$ cat config.mk
export PLATFORM = ihp-sg13g2
export DESIGN_NAME = dmem_arbiter
export DESIGN_NICKNAME = d
export VERILOG_FILES = /design/src/rtl/dmem_pkg.sv /design/src/rtl/dmem_rsp_pipe.sv /design/src/rtl/dmem_arbiter.sv
export SDC_FILE = /design/constraint.sdc
export NUM_CORES = 1
export LEC_CHECK = 0
export ABC_CLOCK_PERIOD_IN_PS = 1500
export BUFFER_PORTS_ARGS = -buffer_cell sg13g2_buf_2
export CAP_MARGIN = 20
export CORE_MARGIN = 24
export CORE_UTILIZATION = 38
export CTS_CLUSTER_DIAMETER = 60
export DETAILED_ROUTE_END_ITERATION = 8
export GPL_TIMING_DRIVEN = 0
export PLACE_DENSITY = 0.89
export SYNTH_ARGS = -nofsm -noshare
export SYNTH_HDL_FRONTEND = slang
export SYNTH_SLANG_ARGS = --single-unit
export TNS_END_PERCENT = 5
$ cat constraint.sdc
create_clock -name CLK -period 1.5 [get_ports CLK]
set_input_delay 0.15 -clock CLK [delete_from_list [all_inputs] [get_ports CLK]]
set_output_delay 0.15 -clock CLK [all_outputs]
set_load 0.02 [all_outputs]
$ cat src/rtl/dmem_pkg.sv
// Shared types for the DMEM arbiter: byte-select encodings, request and
// response-tag structs, and the alignment helper used when
// DMEM_ARB_ALIGN_CHK_EN is defined.
package dmem_pkg;

   // Access size encodings as seen on BYTE_SEL (11 behaves as a word)
   typedef enum logic [1:0] {
      BS_BYTE     = 2'b00,
      BS_HALF     = 2'b01,
      BS_WORD     = 2'b10,
      BS_WORD_ALT = 2'b11
   } byte_sel_e;

   // Width of the address field carried in a request; the arbiter's ADDR_W
   // must not exceed this
   localparam int DMEM_ADDR_W = 14;

   // One DMEM access as presented by a requester
   typedef struct packed {
      logic                   we;
      logic [1:0]             byte_sel;
      logic                   sign;
      logic [DMEM_ADDR_W-1:0] addr;
      logic [31:0]            wdata;
   } dmem_req_t;

   // Bookkeeping that travels alongside an access until its response is due
   typedef struct packed {
      logic valid;
      logic port;
      logic is_read;
      logic err;
   } rsp_tag_t;

   localparam int RSP_TAG_W = $bits(rsp_tag_t);

   // A half access needs an even address, a word access a multiple of four
   function automatic logic is_misaligned(input logic [1:0] byte_sel,
                                          input logic [1:0] addr_lo);
      case (byte_sel)
         BS_BYTE: return 1'b0;
         BS_HALF: return addr_lo[0];
         default: return (addr_lo != 2'b00);
      endcase
   endfunction

endpackage

$ cat src/rtl/dmem_rsp_pipe.sv
// Response tag delay line: carries {valid, port, is_read, err} for RD_LAT
// cycles so the tag lines up with DMEM read data.
module dmem_rsp_pipe
   import dmem_pkg::*;
#(
   parameter int RD_LAT = 1
) (
   input  logic                 clk,
   input  logic                 rst_n,
   input  logic [RSP_TAG_W-1:0] tag_in,
   output logic [RSP_TAG_W-1:0] tag_out
);

   logic [RSP_TAG_W-1:0] stage_q [RD_LAT];
   logic [RSP_TAG_W-1:0] stage_d [RD_LAT];

   // Shift every stage down one slot; stage 0 always takes the new tag
   always_comb begin
      stage_d[0] = tag_in;
      for (int i = 1; i < RD_LAT; i++) begin
         stage_d[i] = stage_q[i-1];
      end
   end

   // Tag registers; reset drops any in-flight responses
   always_ff @(posedge clk or negedge rst_n) begin
      if (!rst_n) begin
         for (int i = 0; i < RD_LAT; i++) begin
            stage_q[i] <= '0;
         end
      end else begin
         for (int i = 0; i < RD_LAT; i++) begin
            stage_q[i] <= stage_d[i];
         end
      end
   end

   assign tag_out = stage_q[RD_LAT-1];

endmodule

$ cat src/rtl/dmem_arbiter.sv
// Two-port arbiter in front of the single-ported DMEM. Port 0 (load/store
// unit) has fixed priority; port 1 (debug/loader) is promoted after MAX_WAIT
// consecutive denied cycles. Read responses are routed back to the issuer.
// Optional feature macro: DMEM_ARB_ALIGN_CHK_EN rejects misaligned accesses
// with an ERR response instead of touching DMEM.
module dmem_arbiter
   import dmem_pkg::*;
#(
   parameter int ADDR_W   = 14,
   parameter int RD_LAT   = 1,
   parameter int MAX_WAIT = 8
) (
   input  logic              CLK,
   input  logic              RST_N,
   input  logic              P0_REQ,
   input  logic              P0_WE,
   input  logic [1:0]        P0_BYTE_SEL,
   input  logic              P0_SIGN,
   input  logic [ADDR_W-1:0] P0_ADDR,
   input  logic [31:0]       P0_WDATA,
   output logic              P0_GNT,
   output logic              P0_RVALID,
   output logic [31:0]       P0_RDATA,
   output logic              P0_ERR,
   input  logic              P1_REQ,
   input  logic              P1_WE,
   input  logic [1:0]        P1_BYTE_SEL,
   input  logic              P1_SIGN,
   input  logic [ADDR_W-1:0] P1_ADDR,
   input  logic [31:0]       P1_WDATA,
   output logic              P1_GNT,
   output logic              P1_RVALID,
   output logic [31:0]       P1_RDATA,
   output logic              P1_ERR,
   output logic              DM_RDEN,
   output logic              DM_WEN,
   output logic [1:0]        DM_BYTE_SEL,
   output logic              DM_SIGN,
   output logic [ADDR_W-1:0] DM_ADDR,
   output logic [31:0]       DM_DATA_IN,
   input  logic [31:0]       DM_DATA_OUT
);

   localparam int CNT_W = $clog2(MAX_WAIT + 1);

   logic [CNT_W-1:0]     wait_cnt_q, wait_cnt_d;
   logic                 starve;
   logic                 p0_gnt, p1_gnt, gnt_any, mis;
   dmem_req_t            p0_req, p1_req, req_sel;
   rsp_tag_t             tag_in, tag_out;
   logic [RSP_TAG_W-1:0] tag_in_v, tag_out_v;

   // Grant decision and DMEM request mux; DM_* idle at zero with no grant
   always_comb begin
      starve  = (wait_cnt_q == CNT_W'(MAX_WAIT));
      p0_gnt  = P0_REQ & ~(starve & P1_REQ);
      p1_gnt  = P1_REQ & (~P0_REQ | starve);
      gnt_any = p0_gnt | p1_gnt;

      p0_req = '{we: P0_WE, byte_sel: P0_BYTE_SEL, sign: P0_SIGN,
                 addr: DMEM_ADDR_W'(P0_ADDR), wdata: P0_WDATA};
      p1_req = '{we: P1_WE, byte_sel: P1_BYTE_SEL, sign: P1_SIGN,
                 addr: DMEM_ADDR_W'(P1_ADDR), wdata: P1_WDATA};
      req_sel = p1_gnt ? p1_req : p0_req;

`ifdef DMEM_ARB_ALIGN_CHK_EN
      mis = gnt_any & is_misaligned(req_sel.byte_sel, req_sel.addr[1:0]);
`else
      mis = 1'b0;
`endif

      DM_RDEN     = 1'b0;
      DM_WEN      = 1'b0;
      DM_BYTE_SEL = 2'b00;
      DM_SIGN     = 1'b0;
      DM_ADDR     = '0;
      DM_DATA_IN  = 32'h0;
      if (gnt_any) begin
         DM_RDEN     = ~req_sel.we & ~mis;
         DM_WEN      = req_sel.we & ~mis;
         DM_BYTE_SEL = req_sel.byte_sel;
         DM_SIGN     = req_sel.sign;
         DM_ADDR     = ADDR_W'(req_sel.addr);
         DM_DATA_IN  = req_sel.wdata;
      end

      tag_in = '{valid: gnt_any, port: p1_gnt,
                 is_read: gnt_any & ~req_sel.we, err: mis};
      tag_in_v = tag_in;
   end

   assign P0_GNT = p0_gnt;
   assign P1_GNT = p1_gnt;

   // Count consecutive denied cycles for port 1, saturating at MAX_WAIT
   always_comb begin
      wait_cnt_d = '0;
      if (P1_REQ & ~p1_gnt) begin
         wait_cnt_d = starve ? wait_cnt_q : wait_cnt_q + CNT_W'(1);
      end
   end

   // Starvation counter register
   always_ff @(posedge CLK or negedge RST_N) begin
      if (!RST_N) begin
         wait_cnt_q <= '0;
      end else begin
         wait_cnt_q <= wait_cnt_d;
      end
   end

   dmem_rsp_pipe #(
      .RD_LAT (RD_LAT)
   ) u_rsp_pipe (
      .clk     (CLK),
      .rst_n   (RST_N),
      .tag_in  (tag_in_v),
      .tag_out (tag_out_v)
   );

   // Route the matured tag and DMEM read data to the issuing port
   always_comb begin
      tag_out   = tag_out_v;
      P0_RVALID = tag_out.valid & ~tag_out.port & tag_out.is_read;
      P1_RVALID = tag_out.valid & tag_out.port & tag_out.is_read;
      P0_RDATA  = (P0_RVALID & ~tag_out.err) ? DM_DATA_OUT : 32'h0;
      P1_RDATA  = (P1_RVALID & ~tag_out.err) ? DM_DATA_OUT : 32'h0;
`ifdef DMEM_ARB_ALIGN_CHK_EN
      P0_ERR    = tag_out.valid & ~tag_out.port & tag_out.err;
      P1_ERR    = tag_out.valid & tag_out.port & tag_out.err;
`else
      P0_ERR    = 1'b0;
      P1_ERR    = 1'b0;
`endif
   end

endmodule

$ cat ihp-sg13g2_excerpts/config.mk
# Excerpt of ihp-sg13g2/config.mk
# The design's config.mk overrides what is set with ?=.
export DONT_USE_CELLS += \
sg13g2_lgcp_1 \
sg13g2_sighold \
sg13g2_slgcp_1 \
sg13g2_dfrbp_2
export MIN_ROUTING_LAYER    ?= Metal2
export MAX_ROUTING_LAYER    ?= Metal5
$ cat ihp-sg13g2_excerpts/tech.lef
# Excerpt of ihp-sg13g2/lef/sg13g2_tech.lef
LAYER Metal2
  TYPE ROUTING ;
  DIRECTION VERTICAL ;
  PITCH 0.48 ;
  WIDTH 0.20 ;
END Metal2
LAYER Metal3
  TYPE ROUTING ;
  DIRECTION HORIZONTAL ;
  PITCH 0.42 ;
  WIDTH 0.20 ;
END Metal3
LAYER Metal4
  TYPE ROUTING ;
  DIRECTION VERTICAL ;
  PITCH 0.48 ;
  WIDTH 0.20 ;
END Metal4
LAYER Metal5
  TYPE ROUTING ;
  DIRECTION HORIZONTAL ;
  PITCH 0.42 ;
  WIDTH 0.20 ;
END Metal5
# Excerpt of ihp-sg13g2/lef/sg13g2_stdcell.lef
SITE CoreSite
  CLASS CORE ;
  SIZE 0.48 BY 3.78 ;
END CoreSite
$ cat ihp-sg13g2_excerpts/setRC.tcl
# Excerpt of ihp-sg13g2/setRC.tcl
# Resistance in kohm and capacitance in pF, per um of wire. Final timing uses extracted values instead.
set_layer_rc -layer Metal2 -resistance 2.53519E-03 -capacitance 1.69121E-04
set_layer_rc -layer Metal3 -resistance 1.54329E-03 -capacitance 1.82832E-04
set_layer_rc -layer Metal4 -resistance 6.31424E-04 -capacitance 1.66454E-04
set_layer_rc -layer Metal5 -resistance 6.84051E-04 -capacitance 8.57431E-05
set_wire_rc -signal -resistance 2.07259E-03 -capacitance 1.73072E-04
set_wire_rc -clock -resistance 2.48603E-03 -capacitance 1.44812E-04
$ cat ihp-sg13g2_excerpts/cells.lib
/* Parts of the Liberty data used for synthesis and timing (excerpt, values as in the source).
   Cells: for some kinds of gate, the type with the most total area after synthesis (run 1). It also
   covers part of the worst setup path after layout (run 1). Some of that path's arcs have their
   delay table, in full. Further tables are examples, with their first few index points only.
   Everything else is left out. */
/* ihp-sg13g2/lib/sg13g2_stdcell_typ_1p20V_25C.lib */
library (sg13g2_stdcell_typ_1p20V_25C) {
  delay_model : table_lookup;
  capacitive_load_unit (1,pf);
  leakage_power_unit : "1pW";
  time_unit : "1ns";
  voltage_unit : "1V";
  nom_temperature : 25;
  nom_voltage : 1.2;
  operating_conditions (sg13g2_stdcell_typ_1p20V_25C) {
    process : 1;
    temperature : 25;
    voltage : 1.2;
  }
  power_lut_template (POWER_7x7ds1) {
    variable_1 : input_transition_time;
    variable_2 : total_output_net_capacitance;
  }
  lu_table_template (TIMING_DELAY_7x7ds1) {
    variable_1 : input_net_transition;
    variable_2 : total_output_net_capacitance;
  }
  cell (sg13g2_a21o_1) {
    area : 12.7008;
    cell_leakage_power : 158.296;
    pin (X) {
      direction : "output";
      function : "((A1*A2)+B1)";
      max_capacitance : 0.3;
      internal_power () {
        related_pin : "B1";
        rise_power (POWER_7x7ds1) {
          index_1 ("0.0186, 0.0966");
          index_2 ("0.001, 0.0234");
          values ( \
            "0.0061412, 0.0065501", \
            "0.00579136, 0.00613839" \
          );
        }
      }
    }
    pin (A1) {
      direction : "input";
      capacitance : 0.00271758;
    }
    pin (A2) {
      direction : "input";
      capacitance : 0.00280734;
    }
    pin (B1) {
      direction : "input";
      capacitance : 0.00263163;
    }
  }
  cell (sg13g2_a21oi_1) {
    area : 9.072;
    pin (Y) {
      direction : "output";
      function : "!((A1*A2)+B1)";
      max_capacitance : 0.3;
      timing () {
        related_pin : "A2";
        timing_sense : negative_unate;
        timing_type : combinational;
        cell_fall (TIMING_DELAY_7x7ds1) {
          index_1 ("0.0186, 0.0966, 0.174, 0.3294, 0.6408, 1.263, 2.5074");
          index_2 ("0.001, 0.0234, 0.039, 0.0648, 0.108, 0.18, 0.3");
          values ( \
            "0.0437264, 0.138243, 0.202253, 0.307777, 0.484323, 0.777835, 1.26719", \
            "0.0725252, 0.175583, 0.240124, 0.345771, 0.522307, 0.816419, 1.30523", \
            "0.0914559, 0.207923, 0.275062, 0.381905, 0.558629, 0.85247, 1.34211", \
            "0.117786, 0.261257, 0.336195, 0.449849, 0.629933, 0.924408, 1.41415", \
            "0.153592, 0.344823, 0.436272, 0.566693, 0.762833, 1.06775, 1.55973", \
            "0.200996, 0.46861, 0.587389, 0.752247, 0.983912, 1.32493, 1.84301", \
            "0.265774, 0.637842, 0.805929, 1.027, 1.32473, 1.73945, 2.33171" \
          );
        }
      }
    }
    pin (A1) {
      direction : "input";
      capacitance : 0.00301392;
    }
    pin (A2) {
      direction : "input";
      capacitance : 0.00304949;
    }
    pin (B1) {
      direction : "input";
      capacitance : 0.00287829;
    }
  }
  cell (sg13g2_and2_1) {
    area : 9.072;
    cell_leakage_power : 137.61;
    pin (X) {
      direction : "output";
      function : "(A*B)";
      max_capacitance : 0.3;
      internal_power () {
        related_pin : "B";
        rise_power (POWER_7x7ds1) {
          index_1 ("0.0186, 0.0966");
          index_2 ("0.001, 0.0234, 0.039");
          values ( \
            "0.00794628, 0.00835555, 0.00835794", \
            "0.00769558, 0.00806195, 0.00815991" \
          );
        }
      }
    }
    pin (A) {
      direction : "input";
      capacitance : 0.00254256;
    }
    pin (B) {
      direction : "input";
      capacitance : 0.00253612;
    }
  }
  cell (sg13g2_buf_2) {
    area : 9.072;
    pin (X) {
      direction : "output";
      function : "A";
      max_capacitance : 0.6;
      timing () {
        related_pin : "A";
        timing_sense : positive_unate;
        timing_type : combinational;
        cell_rise (TIMING_DELAY_7x7ds1) {
          index_1 ("0.0186, 0.0966, 0.174, 0.3294, 0.6408, 1.263, 2.5074");
          index_2 ("0.001, 0.0468, 0.078, 0.1296, 0.216, 0.36, 0.6");
          values ( \
            "0.0560683, 0.126202, 0.169967, 0.241918, 0.362315, 0.562233, 0.895548", \
            "0.0935084, 0.164723, 0.20844, 0.280341, 0.400506, 0.601202, 0.934418", \
            "0.117733, 0.190429, 0.234213, 0.306203, 0.42641, 0.626761, 0.960431", \
            "0.152792, 0.229717, 0.272788, 0.344359, 0.46425, 0.664215, 0.997503", \
            "0.200937, 0.287749, 0.330368, 0.401223, 0.520785, 0.719891, 1.05289", \
            "0.26609, 0.368462, 0.411913, 0.48229, 0.601108, 0.800279, 1.13212", \
            "0.354724, 0.48041, 0.528316, 0.600564, 0.719995, 0.917843, 1.24889" \
          );
        }
      }
    }
    pin (A) {
      direction : "input";
      capacitance : 0.00261926;
    }
  }
  cell (sg13g2_dfrbpq_1) {
    area : 48.9888;
    pin (Q) {
      direction : "output";
      function : "IQ";
      max_capacitance : 0.3;
      timing () {
        related_pin : "CLK";
        timing_sense : non_unate;
        timing_type : rising_edge;
        cell_rise (TIMING_DELAY_7x7ds1) {
          index_1 ("0.0186, 0.0966, 0.174, 0.3294, 0.6408, 1.263, 2.5074");
          index_2 ("0.001, 0.0234, 0.039, 0.0648, 0.108, 0.18, 0.3");
          values ( \
            "0.156312, 0.221556, 0.264872, 0.336742, 0.456284, 0.655461, 0.98727", \
            "0.193883, 0.259702, 0.303134, 0.374646, 0.494267, 0.693571, 1.02603", \
            "0.219552, 0.28525, 0.328671, 0.400172, 0.519756, 0.718981, 1.05283", \
            "0.258003, 0.323679, 0.367198, 0.438686, 0.558207, 0.75734, 1.0894", \
            "0.313349, 0.378983, 0.422406, 0.494019, 0.613563, 0.812697, 1.14462", \
            "0.389671, 0.455303, 0.498808, 0.570266, 0.689911, 0.889149, 1.22102", \
            "0.492522, 0.55849, 0.601935, 0.673454, 0.793027, 0.992345, 1.32417" \
          );
        }
      }
    }
    pin (CLK) {
      direction : "input";
      capacitance : 0.00276968;
    }
    pin (D) {
      direction : "input";
      capacitance : 0.00141962;
    }
    pin (RESET_B) {
      direction : "input";
      capacitance : 0.00508666;
    }
    ff (IQ,IQN) {
      clear : "RESET_B'";
      clocked_on : "CLK";
      next_state : "D";
    }
  }
  cell (sg13g2_nor3_1) {
    area : 9.072;
    cell_leakage_power : 95.0841;
    pin (Y) {
      direction : "output";
      function : "!(A+B+C)";
      max_capacitance : 0.3;
    }
    pin (A) {
      direction : "input";
      capacitance : 0.00301098;
    }
    pin (B) {
      direction : "input";
      capacitance : 0.00302226;
    }
    pin (C) {
      direction : "input";
      capacitance : 0.00289876;
    }
  }
}
==> After elaboration in Yosys (flattened, before gate mapping) <==
Index checks and enable logic that the tools add are counted.
{ "word_totals": {"inputBits": 136, "mem_bits_ro": 0, "wordCells": 32, "reg_bits": 7, "latch_bits": 0, "ramBits": 0, "n_memories": 0, "output_inout_bits": 121} }
{ "classes": {"bitwise_logic": 16, "n_lt_le_gt_ge": 0, "reduce_logical": 0, "div_mod_pow": 0, "n_mux": 11, "mul": 0, "shift": 0, "n_eq_ne": 2, "addsub": 1} }
{ "op_table": {"columns": ["cell", "n"], "rows": [
  ["$mux W32", 3],
  ["$mux W50", 1],
  ["$mux W14", 1],
  ["$and A1 B1 Y1", 9],
  ["$mux W4", 2],
  ["$not A1 Y1", 5],
  ["$add A4 B1 Y4 const B", 1],
  ["$eq A4 B4 Y1 const B", 1],
  ["$mux W1", 3],
  ["$mux W2", 1],
  ["$ne A2 B2 Y1 const B", 1],
  ["$or A1 B1 Y1", 2]
]} }

==> Longest topological paths before layout <==
Gate-level depths: netlist (run 1).
{ "depth": {"word_depth": 6, "mapped_depth": 6, "depth_no_buf": 4} }

==> Modules after synthesis <==
From an unflattened synthesis (run 1), not the netlist that was laid out.
{ "unflattened": {"hier_cells": 278, "area_unflattened_um2": 3177.0} }
{ "modules_own_cells": {"columns": ["module", "seq_area_each_um2", "area_per_inst_um2", "cells_per_inst", "instances"], "rows": [
  ["dmem_arbiter", 196.0, 2981.1, 274, 1],
  ["dmem_rsp_pipe", 196.0, 196.0, 4, 1]
]} }

==> Worst setup path after synthesis (run 1) <==
OpenSTA, ideal clock, no wires.
{ "synth_path": {"kind": "reg2out", "start": "reg wait_cnt_q[1]", "end": "out DM_ADDR[10]", "path_buffers": 2, "path_stages_with_launch": 7, "t_required_ps": 1350, "path_slack_ps": 553, "t_arrival_ps": 797, "cell_sequence": "dfrbpq_1 -> nor2_2 -> and2_2 -> a21oi_2 -> buf_8 -> buf_16 -> a21o_1"} }
{ "synth_via": {"elab_chain_len": 6, "elab_cells_between_ends": 9, "classes_between": "1 x eq/ne; 2 x mux; 6 x bitwise"} }
{ "synth_lines": {"columns": ["element", "line_no", "rtl"], "rows": [
  ["start: declaration", "dmem_arbiter.sv:46", "logic [CNT_W-1:0] wait_cnt_q, wait_cnt_d;"],
  ["start signal: assignment", "dmem_arbiter.sv:108", "wait_cnt_q <= wait_cnt_d;"],
  ["$eq A4 B4 Y1", "dmem_arbiter.sv:55", "starve = (wait_cnt_q == CNT_W'(MAX_WAIT));"],
  ["$and A1 B1 Y1", "dmem_arbiter.sv:56", "p0_gnt = P0_REQ & ~(starve & P1_REQ);"],
  ["$not A1 Y1", "dmem_arbiter.sv:56", null],
  ["$and A1 B1 Y1", "dmem_arbiter.sv:56", null],
  ["via P0_GNT", "dmem_arbiter.sv:21", "output logic P0_GNT,"],
  ["$or A1 B1 Y1", "dmem_arbiter.sv:58", "gnt_any = p0_gnt | p1_gnt;"],
  ["$mux W14", "dmem_arbiter.sv:78", "if (gnt_any) begin"],
  ["end: declaration", "dmem_arbiter.sv:39", "output logic [ADDR_W-1:0] DM_ADDR,"]
]} }
The timed path passes the listed nets, and every way through them passes these cells.

==> Worst setup path after layout (run 1) <==
{ "layout_path": {"start": "reg wait_cnt_q[3]", "end": "out DM_DATA_IN[26]"} }
{ "layout_via": {"elab_chain_len": 6, "elab_cells_between_ends": 9, "classes_between": "1 x eq/ne; 2 x mux; 6 x bitwise"} }
{ "layout_lines": {"columns": ["element", "line_no", "rtl"], "rows": [
  ["$eq A4 B4 Y1 (*)", "dmem_arbiter.sv:55", null],
  ["$and A1 B1 Y1", "dmem_arbiter.sv:56", null],
  ["$not A1 Y1", "dmem_arbiter.sv:56", null],
  ["$and A1 B1 Y1", "dmem_arbiter.sv:56", null],
  ["$or A1 B1 Y1", "dmem_arbiter.sv:58", null],
  ["$mux W32 (*)", "dmem_arbiter.sv:78", null],
  ["end: declaration", "dmem_arbiter.sv:40", "output logic [31:0] DM_DATA_IN,"]
]} }
Mark *: on every way between the ends. The rest lies on a longest branch, timed or not.

==> Cells and area after synthesis (run 1), for the excerpt's cell types <==
{ "synth_cells_by_type": {"columns": ["lib_cell", "n", "total_area_um2"], "rows": [
  ["a21o_1", 51, 647.7],
  ["and2_1", 64, 580.6],
  ["nor3_1", 52, 471.7],
  ["dfrbpq_1", 7, 342.9],
  ["buf_2", 5, 45.4],
  ["a21oi_1", 3, 27.2],
  ["types not in the excerpt (18)", 94, 945.3],
  ["all cells", 276, 3060.9]
]} }

==> Slew, load and delay along the final worst setup path (run 1) <==
Loads are pin plus wire capacitance. Wire resistance can move a delay away from a plain table lookup.
{ "layout_launch": {"kind": "reg2out", "launch_clk_at_ns": 0.1609} }
{ "layout_arcs": {"columns": ["lib_cell", "pins", "edges", "input_wire_delay_ns", "input_slew_ns", "load_cap_pF", "cell_delay_ns"], "rows": [
  ["dfrbpq_1", "CLK -> Q", "rise -> rise", 0.0000, 0.0340, 0.0233, 0.2287],
  ["nor2b_1", "B_N -> Y", "rise -> rise", 0.0003, 0.1008, 0.0039, 0.1238],
  ["a21oi_1", "A2 -> Y", "rise -> fall", 0.0000, 0.0647, 0.0053, 0.0799],
  ["buf_4", "A -> X", "fall -> fall", 0.0001, 0.0593, 0.0579, 0.1211],
  ["buf_8", "A -> X", "fall -> fall", 0.0012, 0.0587, 0.0133, 0.0865],
  ["buf_1", "A -> X", "fall -> fall", 0.0001, 0.0219, 0.0348, 0.1346],
  ["nor3_1", "C -> Y", "fall -> rise", 0.0006, 0.1132, 0.0073, 0.1418],
  ["a21o_1", "B1 -> X", "rise -> rise", 0.0001, 0.1357, 0.0043, 0.1080],
  ["buf_2", "A -> X", "rise -> rise", 0.0000, 0.0348, 0.0250, 0.1004]
]} }
{ "layout_path_end": {"t_arrival_ns": 1.2884, "t_required_ns": 1.3500, "path_slack_ns": 0.0616} }

==> impl_results.md, run 1 <==
- Vias post-DR: roughly 2600
- Worst Setup End Kind: output pin
- Setup TNS Final: 0 ns
- Reg2reg end: u_rsp_pipe.tag_out[1]
- Crit path from: wait_cnt_q[3]
- Cells along the critical path: nor2b_1 -> a21oi_1 -> buf_4 -> buf_8 -> buf_1 -> nor3_1 -> a21o_1 -> buf_2
- Initial Util: 39.43%
- First-pass GRT wire length: approximately 21 mm
- Fin util: 72.18%
- Mapped Area: about 3000 µm²
- MaxCap Viol Count: 0
- Part of the Yosys area used for sequential elements: 11.20%
- Post-CTS Setup Inserts: 0
- Syn Area/Cell: roughly 11 µm²
- Worst-Skew Late Latency: 0.16 ns
- WL final: 15.62 mm
- Power Density: around 170 nW/µm²
- Antenna viol nets, final: 0
- Worst setup endpoint: DM_DATA_IN[26]
- Port-buffer cells: about 250
- Core area: ~7800 µm²
- Tightest Pin Transition: 0.2523 ns
- Routed WL per cell: 28.04 µm
- Final setup vio count: 0
- Cells after synthesis: roughly 280
- Die footprint: roughly 19000 µm²
- CTS H-Tree Depth: 1
- Synth cell count leaders: and2_1, inv_1, nor3_1
- Hold Crit Class: input port to flip-flop
- Critical Path Fanout Max: 8
- Worst path slowest cell: dfrbpq_1
- Register-to-Register Setup Slack: about 0.55 ns
- Origin of the critical flop-to-flop path: wait_cnt_q[1]
- Filler cells: 406
- Count leader, synth: and2_1
- Crit-path max cell delay: between 0.2 and 0.25 ns
- Reg clk slew, reported paths: 0.03 ns
- IO Count: approximately 260
- Critical path data required time: ~1.4 ns
- Clock skew: between 0.002 and 0.003 ns
- Slew HR: between 80% and 90%
- Initial DRC count: roughly 140
- Share of layout cells above drive strength 1: about half
- Max-fanout violation count: 0
- Die H: ~140 µm
- Antenna cells: 0
- Yosys reg bits: 7
- Peak supply drop: about 2700 µV
- Initial antenna violation count: 0
- CTS Buf Count: 3
- Area Growth Syn to Fin: 83.05%
- Critical path startpoint category: flip-flop
- F_max: roughly 0.7 GHz
- Hpwl dp: ~14 mm
- Total gr overflow: 0
- Setup CP Type: flip-flop to output pin
- Top_reg_cell synth: dfrbpq_1
- Gp weighted congestion: a little under 0.7
- Synth warnings: 1
- Gr usage total: about a tenth
- Row count: 23
- Worst reg-to-reg path cell count: 6
- Largest net degree at the start of global routing: 9
- Final Critical Period: around 1.4 ns
- Tcrit/Tclk final: between 90% and 100%
- Vias per cell: approximately 4.7
- Run status: finished, final reports clean
- Tap Cells: 0
- Die outline width: 137.8 µm
- CTS Root Cell: buf_4
- Final hold viol count: 0
- Critical path arrival: 1.29 ns
- Static leakage: roughly 0.19 µW
- Area share of the largest cell type after synthesis: around a fifth
- Cell taking the most area after synthesis: a21o_1
- Largest cells by area after synthesis: a21o_1, and2_1, nor3_1
- Clk buf depth: 2
- Drt pass-1 iters: 4
- Final net count: approximately 690
- TritonCTS sink count: 7
- Post-synthesis cell type count: 24
- Vias in the first global route: between 2000 and 3000
- Residual DRC: 0
- TritonCTS clock tree: built
- Slew Viols, Final: 0
## stage by stage
stage / power, µW / hold slack (ns) / std cells / cell area (µm²) / setup slack, ns
floorplan: 553.7 / 0.2470 / 277 / 3068 / 0.5529
global placement: 818.1 / 0.3195 / 531 / 5372 / 0.4392
detailed placement: 844.7 / 0.3389 / 553 / 5532 / 0.1316
CTS: 964.3 / 0.1904 / 557 / 5581 / 0.06327
global route: 1017 / 0.1972 / 557 / 5603 / -0.03094
finish: 966.9 / 0.1928 / 557 / 5603 / 0.06160
## layout make-up
type	count	area, µm²	area share, %
Inverter	54	295.7	5.278
Tie cell	2	14.52	0.2591
Multi-Input combinational cell	188	1921	34.29
Timing Repair Buffer	276	2471	44.11
Buffer	26	508.0	9.067
Clock inverter	1	5.443	0.09715
Sequential cell	7	342.9	6.120
Clock buffer	3	43.55	0.7772
## registers in the layout, summed over array words and instances (netlist names)
signal,count
u_rsp_pipe.tag_out,3
wait_cnt_q,4
## per-layer routing
layer | wire length [µm] | GRT usage (%) | vias to the layer above
Metal4 | 153 | 0 | 0
Metal5 | 0 | 0 | -
Metal2 | 7678 | 24.22 | 1176
Metal3 | 7789 | 18.30 | 30
Metal1 | - | - | 1430
## layout by cell type (no fill, tap or decap), drive strengths merged
cell / netlist / final
xor2: 1 / 1
a21o: 51 / 51
a21oi: 4 / 4
buf: 26 / 305
inv: 54 / 55
nor2b: 1 / 1
nor4: 1 / 1
nor3: 52 / 52
and2: 65 / 65
nand2: 4 / 4
and4: 1 / 1
nor2: 6 / 6
xnor2: 1 / 1
tielo: 1 / 2
and3: 1 / 1
dfrbpq: 7 / 7
## critical path: cells and delay by family (launching register included)
family / cells / cell delay, ns
AO/OA/AOI/OAI: 2 / 0.19
buffers and inverters: 4 / 0.44
AND/OR/NAND/NOR: 2 / 0.26
flip-flops: 1 / 0.23
## worst min-delay path by stage
| stage | startpoint | endpoint | slack, ns | cells after the start |
|---|---|---|---|---|
| floorplan | RST_N | u_rsp_pipe.tag_out[1] | 0.25 | 0 |
| global placement | wait_cnt_q[3] | wait_cnt_q[3] | 0.32 | 2 |
| detailed placement | wait_cnt_q[3] | wait_cnt_q[3] | 0.34 | 2 |
| CTS | P0_REQ | u_rsp_pipe.tag_out[3] | 0.19 | 3 |
| global route | P0_REQ | u_rsp_pipe.tag_out[3] | 0.20 | 3 |
| finish | P0_REQ | u_rsp_pipe.tag_out[3] | 0.19 | 3 |
## power breakdown
part	switching (µW)	internal, µW
Sequential	3.74	258
Clock	42.3	74.9
Combinational	293	295
## repair_timing
item / 4_1_cts / 5_1_grt
gates resized for setup: 0 / 6
setup endpoints to repair: 0 / 10
hold buffers: 0 / 0
## kinds of logic (layout without fill, tap and decap cells)
| family | Yosys count | count (layout) | share of synthesized area (%) |
|---|---|---|---|
| other | 1 | 2 | 0.2371 |
| DFF | 7 | 7 | 11.20 |
| and+or+nand+nor | 131 | 131 | 38.83 |
| AOI/OAI and AO/OA | 55 | 55 | 22.53 |
| xor gates and xnor gates | 2 | 2 | 0.9484 |
| buffers and inverters | 80 | 360 | 26.26 |
Power figures use the tool's default switching activity.
==> run 2, diff against run 1 <==
- SETUP_SLACK_MARGIN: unset -> 0.15
==> impl_results.md, run 2 (synthesis results as in run 1) <==
- Run status: finished, final reports clean (unchanged)
- Vias per cell: 4.789 (was 4.732)
- Setup ws final: 0.1621 ns (was 0.06160 ns)
- MaxCap Viol Count: 0 (unchanged)
- Filler cells: 398 (was 406)
- Hold WS: 0.1997 ns (was 0.1928 ns)
- Initial DRC count: 174 (was 143)
- Peak supply drop: 2644 µV (was 2683 µV)
- Final net count: 697 (was 694)
- Metal2 Wirelength: 7.670 mm (was 7.678 mm)
- Antenna viol nets, final: 0 (unchanged)
- Critical Path Fanout Max: 8 (unchanged)
- Hold Path Origin: P0_REQ (unchanged)
- WHS Endpoint: wait_cnt_q[1] (was u_rsp_pipe.tag_out[3])
- Crit-path max cell delay: 0.21 ns (was 0.23 ns)
- Share of layout cells above drive strength 1: 53.93% (was 51.53%)
- Vias post-DR: 2682 (was 2636)
- Most common cell after layout, fill and taps aside: buf_2 (unchanged)
- First-pass GRT wire length: 21.47 mm (was 21.46 mm)
- Routed WL per cell: 28.12 µm (was 28.04 µm)
- Die footprint: 18980 µm² (unchanged)
- Clock skew: 0.002410 ns (was 0.002842 ns)
- Critical path arrival: 1.19 ns (was 1.29 ns)
- Unrepaired setup endpoints after global routing: yes
- Metal4 WL: 199 µm (was 153 µm)
- Critical path data required time: 1.35 ns (about the same)
- Residual DRC: 0 (unchanged)
- Critical path startpoint category: flip-flop (unchanged)
- Largest net degree at the start of global routing: 9 (unchanged)
- Tightest Pin Transition: 0.1926 ns (was 0.2523 ns)
- Slew HR: 92.32% (was 89.94%)
- Final setup vio count: 0 (unchanged)
- Placed Cells: 553 (unchanged)
- Reg clk slew, reported paths: 0.03 ns (about the same)
- Worst path slowest cell: dfrbpq_2 (was dfrbpq_1)
- Static leakage: 0.1818 µW (was 0.1857 µW)
- Origin of the critical flop-to-flop path: wait_cnt_q[2] (was wait_cnt_q[1])
- Die H: 137.8 µm (unchanged)
- Area Growth Syn to Fin: 86.54% (was 83.05%)
- Worst Setup End Kind: output pin (unchanged)
- Hold depth: 3 (unchanged)
- Post-layout power: 980.0 µW (was 966.9 µW)
- Antenna cells: 0 (unchanged)
- Hold Crit Class: input port to flip-flop (unchanged)
- Delay-heaviest family, CP: buffers and inverters (unchanged)
- CTS Root Cell: buf_4 (unchanged)
- Setup CP Type: flip-flop to output pin (unchanged)
- CTS H-Tree Depth: 1 (unchanged)
- Tap Cells: 0 (unchanged)
- WL final: 15.75 mm (was 15.62 mm)
- Most frequent cells in the layout: buf_2, and2_1, inv_1 (unchanged)
- Gp weighted congestion: 0.6891 (unchanged)
- Setup TNS Final: 0 ns (unchanged)
- Final Critical Period: 1.338 ns (was 1.438 ns)
- Biggest register: wait_cnt_q (unchanged)
- Worst-Skew Late Latency: 0.16 ns (about the same)
- Tcrit/Tclk final: 89.20% (was 95.89%)
- TritonCTS clock tree: built (unchanged)
- Clk buf depth: 2 (unchanged)
- F_max: 0.7474 GHz (was 0.6952 GHz)
- Worst reg-to-reg path cell count: 6 (unchanged)
- Reg2reg end: u_rsp_pipe.tag_out[1] (unchanged)
- Row count: 23 (unchanged)
- CTS Buf Count: 3 (unchanged)
- Worst Path Buf+Inv: 4 (unchanged)
- Register-to-Register Setup Slack: 0.58 ns (was 0.55 ns)
- Non-filler cells, final: 560 (was 557)
- Cells along the critical path: nor2b_2 -> a21oi_2 -> buf_8 -> buf_8 -> buf_2 -> nor3_1 -> a21o_1 -> buf_2 (was nor2b_1 -> a21oi_1 -> buf_4 -> buf_8 -> buf_1 -> nor3_1 -> a21o_1 -> buf_2)
- TritonCTS sink count: 7 (unchanged)
- Hold Buf Count CTS: 0 (unchanged)
- Post-Place Worst Slack: 0.1316 ns (unchanged)
- Initial antenna violation count: 0 (unchanged)
- Max-fanout violation count: 0 (unchanged)
- Vias in the first global route: 2646 (was 2660)
- Hpwl dp: 14.30 mm (unchanged)
- Final hold viol count: 0 (unchanged)
- Largest register FFs: 4 (unchanged)
- Core area: 7762 µm² (unchanged)
- IO Count: 257 (unchanged)
- Port-buffer cells: 254 (unchanged)
- Total gr overflow: 0 (unchanged)
- Power Density: 171.6 nW/µm² (was 172.6 nW/µm²)
- Slew Viols, Final: 0 (unchanged)
- Gr usage total: 10.49% (was 10.48%)
- Metal3 wire length: 7.875 mm (was 7.789 mm)
- Drt pass-1 iters: 4 (unchanged)
- Initial Util: 39.43% (unchanged)
- Die outline width: 137.8 µm (unchanged)
## run 2: cell count changes in the layout (fill, tap and decap cells not counted), moves of 2 or more
cell,delta
buf_8,+2
nor3_1,-2
dfrbpq_2,+4
dfrbpq_1,-4
buf_2,+2
nor3_2,+2
buf_1,-3
buf_4,+2
## run 2: per-layer routing
metal / part of all wire [%] / track usage, %
Metal2: 49 / 24.27
Metal3: 50 / 18.30
Metal4: 1.3 / 0
Metal5: 0 / 0
## run 2: what timing repair did
item / 4_1_cts / 5_1_grt
setup buffers: 0 / 3
setup endpoints to repair: 41 / 64
gates resized for setup: 16 / 10
pin swaps: 0 / 3
## run 2: power by group
| part | switching [µW] | internal, µW | total [µW] |
|---|---|---|---|
| clock | 41.9 | 74.9 | 117 |
| sequential | 3.61 | 259 | 263 |
| combinational | 297 | 304 | 601 |
| total | 342 | 638 | 980 |
## run 2: stage by stage
step	instance area [µm²]	util (%)
2_1_floorplan	3068	-
3_3_place_gp	5372	69.21
3_5_place_dp	5532	71.27
4_1_cts	5619	72.39
5_1_grt	5710	73.56
6_report	5710	73.56
## run 2: worst max path at each step
stage	end	start	cells after the start	slack (ns)
global route	DM_DATA_IN[26]	wait_cnt_q[3]	8	0.11
global placement	DM_RDEN	wait_cnt_q[1]	7	0.44
floorplan	DM_ADDR[10]	wait_cnt_q[1]	6	0.55
finish	DM_DATA_IN[26]	wait_cnt_q[3]	8	0.16
detailed placement	DM_DATA_IN[24]	P1_REQ	10	0.13
CTS	DM_DATA_IN[24]	wait_cnt_q[3]	8	0.15
## run 2: layout make-up
type	count	area, µm²	area share (%)
Clock inverter	1	5.443	0.09533
Timing Repair Buffer	279	2535	44.39
Multi-Input combinational cell	188	1949	34.13
Tie cell	2	14.52	0.2542
Buffer	26	517.1	9.056
Clock buffer	3	43.55	0.7626
Sequential cell	7	350.2	6.133
Inverter	54	295.7	5.180
## run 2: worst min-delay path: cells and delay by family
kind                   cells  cell delay [ns]
and+or+nand+nor            2             0.12
buffers and inverters      1             0.06
==> run 3, diff against run 2 <==
==> constraint.sdc (replaced) <==
create_clock -name CLK -period 1.5 [get_ports CLK]
set_input_delay 0.15 -clock CLK [delete_from_list [all_inputs] [get_ports CLK]]
set_output_delay 0.15 -clock CLK [all_outputs]
set_load 0.005 [all_outputs]
==> impl_results.md, run 3 (synthesis results as in run 1) <==
- F_max: 0.7581 GHz (was 0.7474 GHz)
- Metal3 wire length: 7.816 mm (was 7.875 mm)
- Die outline width: 137.8 µm (unchanged)
- Post-Place Worst Slack: 0.1550 ns (was 0.1316 ns)
- Comb power frac: 57.1% (was 61.3%)
- Critical path startpoint category: flip-flop (unchanged)
- Worst Setup End Kind: output pin (unchanged)
- Residual DRC: 0 (unchanged)
- Gr usage total: 10.48% (was 10.49%)
- Routed WL per cell: 28.01 µm (was 28.12 µm)
- Run status: finished, final reports clean (unchanged)
- Largest register FFs: 4 (unchanged)
- Most frequent cells in the layout: buf_2, and2_1, inv_1 (unchanged)
- TritonCTS sink count: 7 (unchanged)
- Hpwl dp: 14.30 mm (unchanged)
- Share of layout cells above drive strength 1: 53.67% (was 53.93%)
- Drt pass-1 iters: 4 (unchanged)
- Biggest register: wait_cnt_q (unchanged)
- Max-fanout violation count: 0 (unchanged)
- Antenna viol nets, final: 0 (unchanged)
- Unrepaired setup endpoints after global routing: yes (unchanged)
- MaxCap Viol Count: 0 (unchanged)
- Hold Crit Class: input port to flip-flop (unchanged)
- Initial DRC count: 153 (was 174)
- Delay-heaviest family, CP: buffers and inverters (unchanged)
- CTS Root Cell: buf_4 (unchanged)
- Total gr overflow: 0 (unchanged)
- Post-layout power: 885.9 µW (was 980.0 µW)
- Initial antenna violation count: 0 (unchanged)
- Worst Path Buf+Inv: 4 (unchanged)
- Worst-Skew Late Latency: 0.16 ns (about the same)
- Worst path slowest cell: dfrbpq_2 (unchanged)
- Final net count: 696 (was 697)
- Slew HR: 92.70% (was 92.32%)
- Metal4 WL: 178 µm (was 199 µm)
- Final instance area: 5668 µm² (was 5710 µm²)
- Clock skew: 0.002378 ns (was 0.002410 ns)
- Slew Viols, Final: 0 (unchanged)
- WL final: 15.66 mm (was 15.75 mm)
- Die footprint: 18980 µm² (unchanged)
- Tightest Pin Transition: 0.1830 ns (was 0.1926 ns)
- Core area: 7762 µm² (unchanged)
- Die H: 137.8 µm (unchanged)
- Peak supply drop: 2635 µV (was 2644 µV)
- Setup ws final: 0.1809 ns (was 0.1621 ns)
- Critical path arrival: 1.17 ns (was 1.19 ns)
- Pint: 631.4 µW (was 637.7 µW)
- Vias in the first global route: 2658 (was 2646)
- Most common cell after layout, fill and taps aside: buf_2 (unchanged)
- Placed cell area: 5532 µm² (unchanged)
- Setup TNS Final: 0 ns (unchanged)
- Critical Path Fanout Max: 8 (unchanged)
- Switching power: 254.3 µW (was 342.2 µW)
- Static leakage: 0.1836 µW (was 0.1818 µW)
- TritonCTS clock tree: built (unchanged)
- Crit-path max cell delay: 0.21 ns (about the same)
- Setup CP Type: flip-flop to output pin (unchanged)
- IO Count: 257 (unchanged)
- Metal2 Wirelength: 7.656 mm (was 7.670 mm)
- First-pass GRT wire length: 21.46 mm (was 21.47 mm)
- Share of total power in the clock network: 13.2% (was 11.9%)
- Cells along the critical path: nor2_2 -> and2_2 -> a21oi_2 -> buf_8 -> buf_16 -> buf_2 -> a21o_1 -> buf_2 (was nor2b_2 -> a21oi_2 -> buf_8 -> buf_8 -> buf_2 -> nor3_1 -> a21o_1 -> buf_2)
- Largest net degree at the start of global routing: 9 (unchanged)
- Final hold viol count: 0 (unchanged)
- Row count: 23 (unchanged)
- Vias per cell: 4.778 (was 4.789)
- Final setup vio count: 0 (unchanged)
- Power Density: 156.3 nW/µm² (was 171.6 nW/µm²)
- Antenna cells: 0 (unchanged)
- Port-buffer cells: 254 (unchanged)
- Clk buf depth: 2 (unchanged)
- Worst path most repeated cell: buf_2
- Critical path data required time: 1.35 ns (about the same)
- Tap Cells: 0 (unchanged)
- Initial Util: 39.43% (unchanged)
- Vias post-DR: 2671 (was 2682)
- Switching share of power: 28.70% (was 34.91%)
- Final Critical Period: 1.319 ns (was 1.338 ns)
- Tcrit/Tclk final: 87.94% (was 89.20%)
- CTS H-Tree Depth: 1 (unchanged)
- Gp weighted congestion: 0.6891 (unchanged)
- Reg clk slew, reported paths: 0.03 ns (about the same)
- Sequential power share: 29.7% (was 26.8%)
- CTS Buf Count: 3 (unchanged)
- Area Growth Syn to Fin: 85.18% (was 86.54%)
-- run 3: changes by cell type in the layout (fill, tap and decap cells not counted) --
cell	delta
nor3_1	+2
nor3_2	-2
buf_4	-1
buf_2	+2
buf_8	-1
buf_1	-1
-- run 3: per-stage QoR --
| stage | cells | utilization (%) | hold WS [ns] |
|---|---|---|---|
| 2_1_floorplan | 277 | - | 0.2470 |
| 3_3_place_gp | 531 | 69.21 | 0.3195 |
| 3_5_place_dp | 553 | 71.27 | 0.3389 |
| 4_1_cts | 557 | 72.14 | 0.1904 |
| 5_1_grt | 559 | 73.02 | 0.2117 |
| 6_report | 559 | 73.02 | 0.1999 |
-- run 3: repair_timing --
action / 4_1_cts / 5_1_grt
resized for setup: 10 / 12
pin swaps: 0 / 2
hold buffers: 0 / 0
endpoints found under the setup margin: 41 / 64
endpoints found under the hold margin: 0 / 0
setup buffers: 0 / 2
-- run 3: power by group through the flow --
stage	logic (µW)	clock network, µW	registers [µW]
global placement	466	0	264
CTS	497	120	262
detailed placement	493	0	264
floorplan	203	0	263
finish	506	117	263
global route	545	128	263
-- run 3: worst min-delay path: cells and delay by family --
family	cells	cell delay, ns
and+or+nand+nor	2	0.12
buffers and inverters	1	0.06
-- run 3: final cells by class --
class | count | area [µm²]
inverters | 54 | 295.7
plain buffers | 26 | 517.1
clock buffers | 3 | 43.55
tie cells | 2 | 14.52
flip-flops and latches | 7 | 350.2
clock inverters | 1 | 5.443
multi-input cells | 188 | 1934
repair buffers | 278 | 2508
fillers | 401 | 2094
-- run 3: path summary, 6_finish.rpt --
check | start | to | slack (ns) | depth (start not counted)
worst max-delay path | wait_cnt_q[1] | DM_DATA_IN[1] | 0.18 | 8
worst min-delay path | P0_REQ | wait_cnt_q[1] | 0.20 | 3
worst max register to register | wait_cnt_q[1] | u_rsp_pipe.tag_out[1] | 0.57 | 6
worst min register to register | wait_cnt_q[0] | wait_cnt_q[0] | 0.32 | 1
max in group asynchronous | RST_N | u_rsp_pipe.tag_out[2] | 1.26 | 1
min in group asynchronous | RST_N | wait_cnt_q[1] | 0.22 | 1
-- run 3: layer usage --
metal / up-vias / global-route usage (%) / part of all wire (%)
Metal5: - / 0 / 0.026
Metal3: 47 / 18.32 / 50
Metal1: 1437 / - / -
Metal4: 2 / 0 / 1.1
Metal2: 1185 / 24.19 / 49
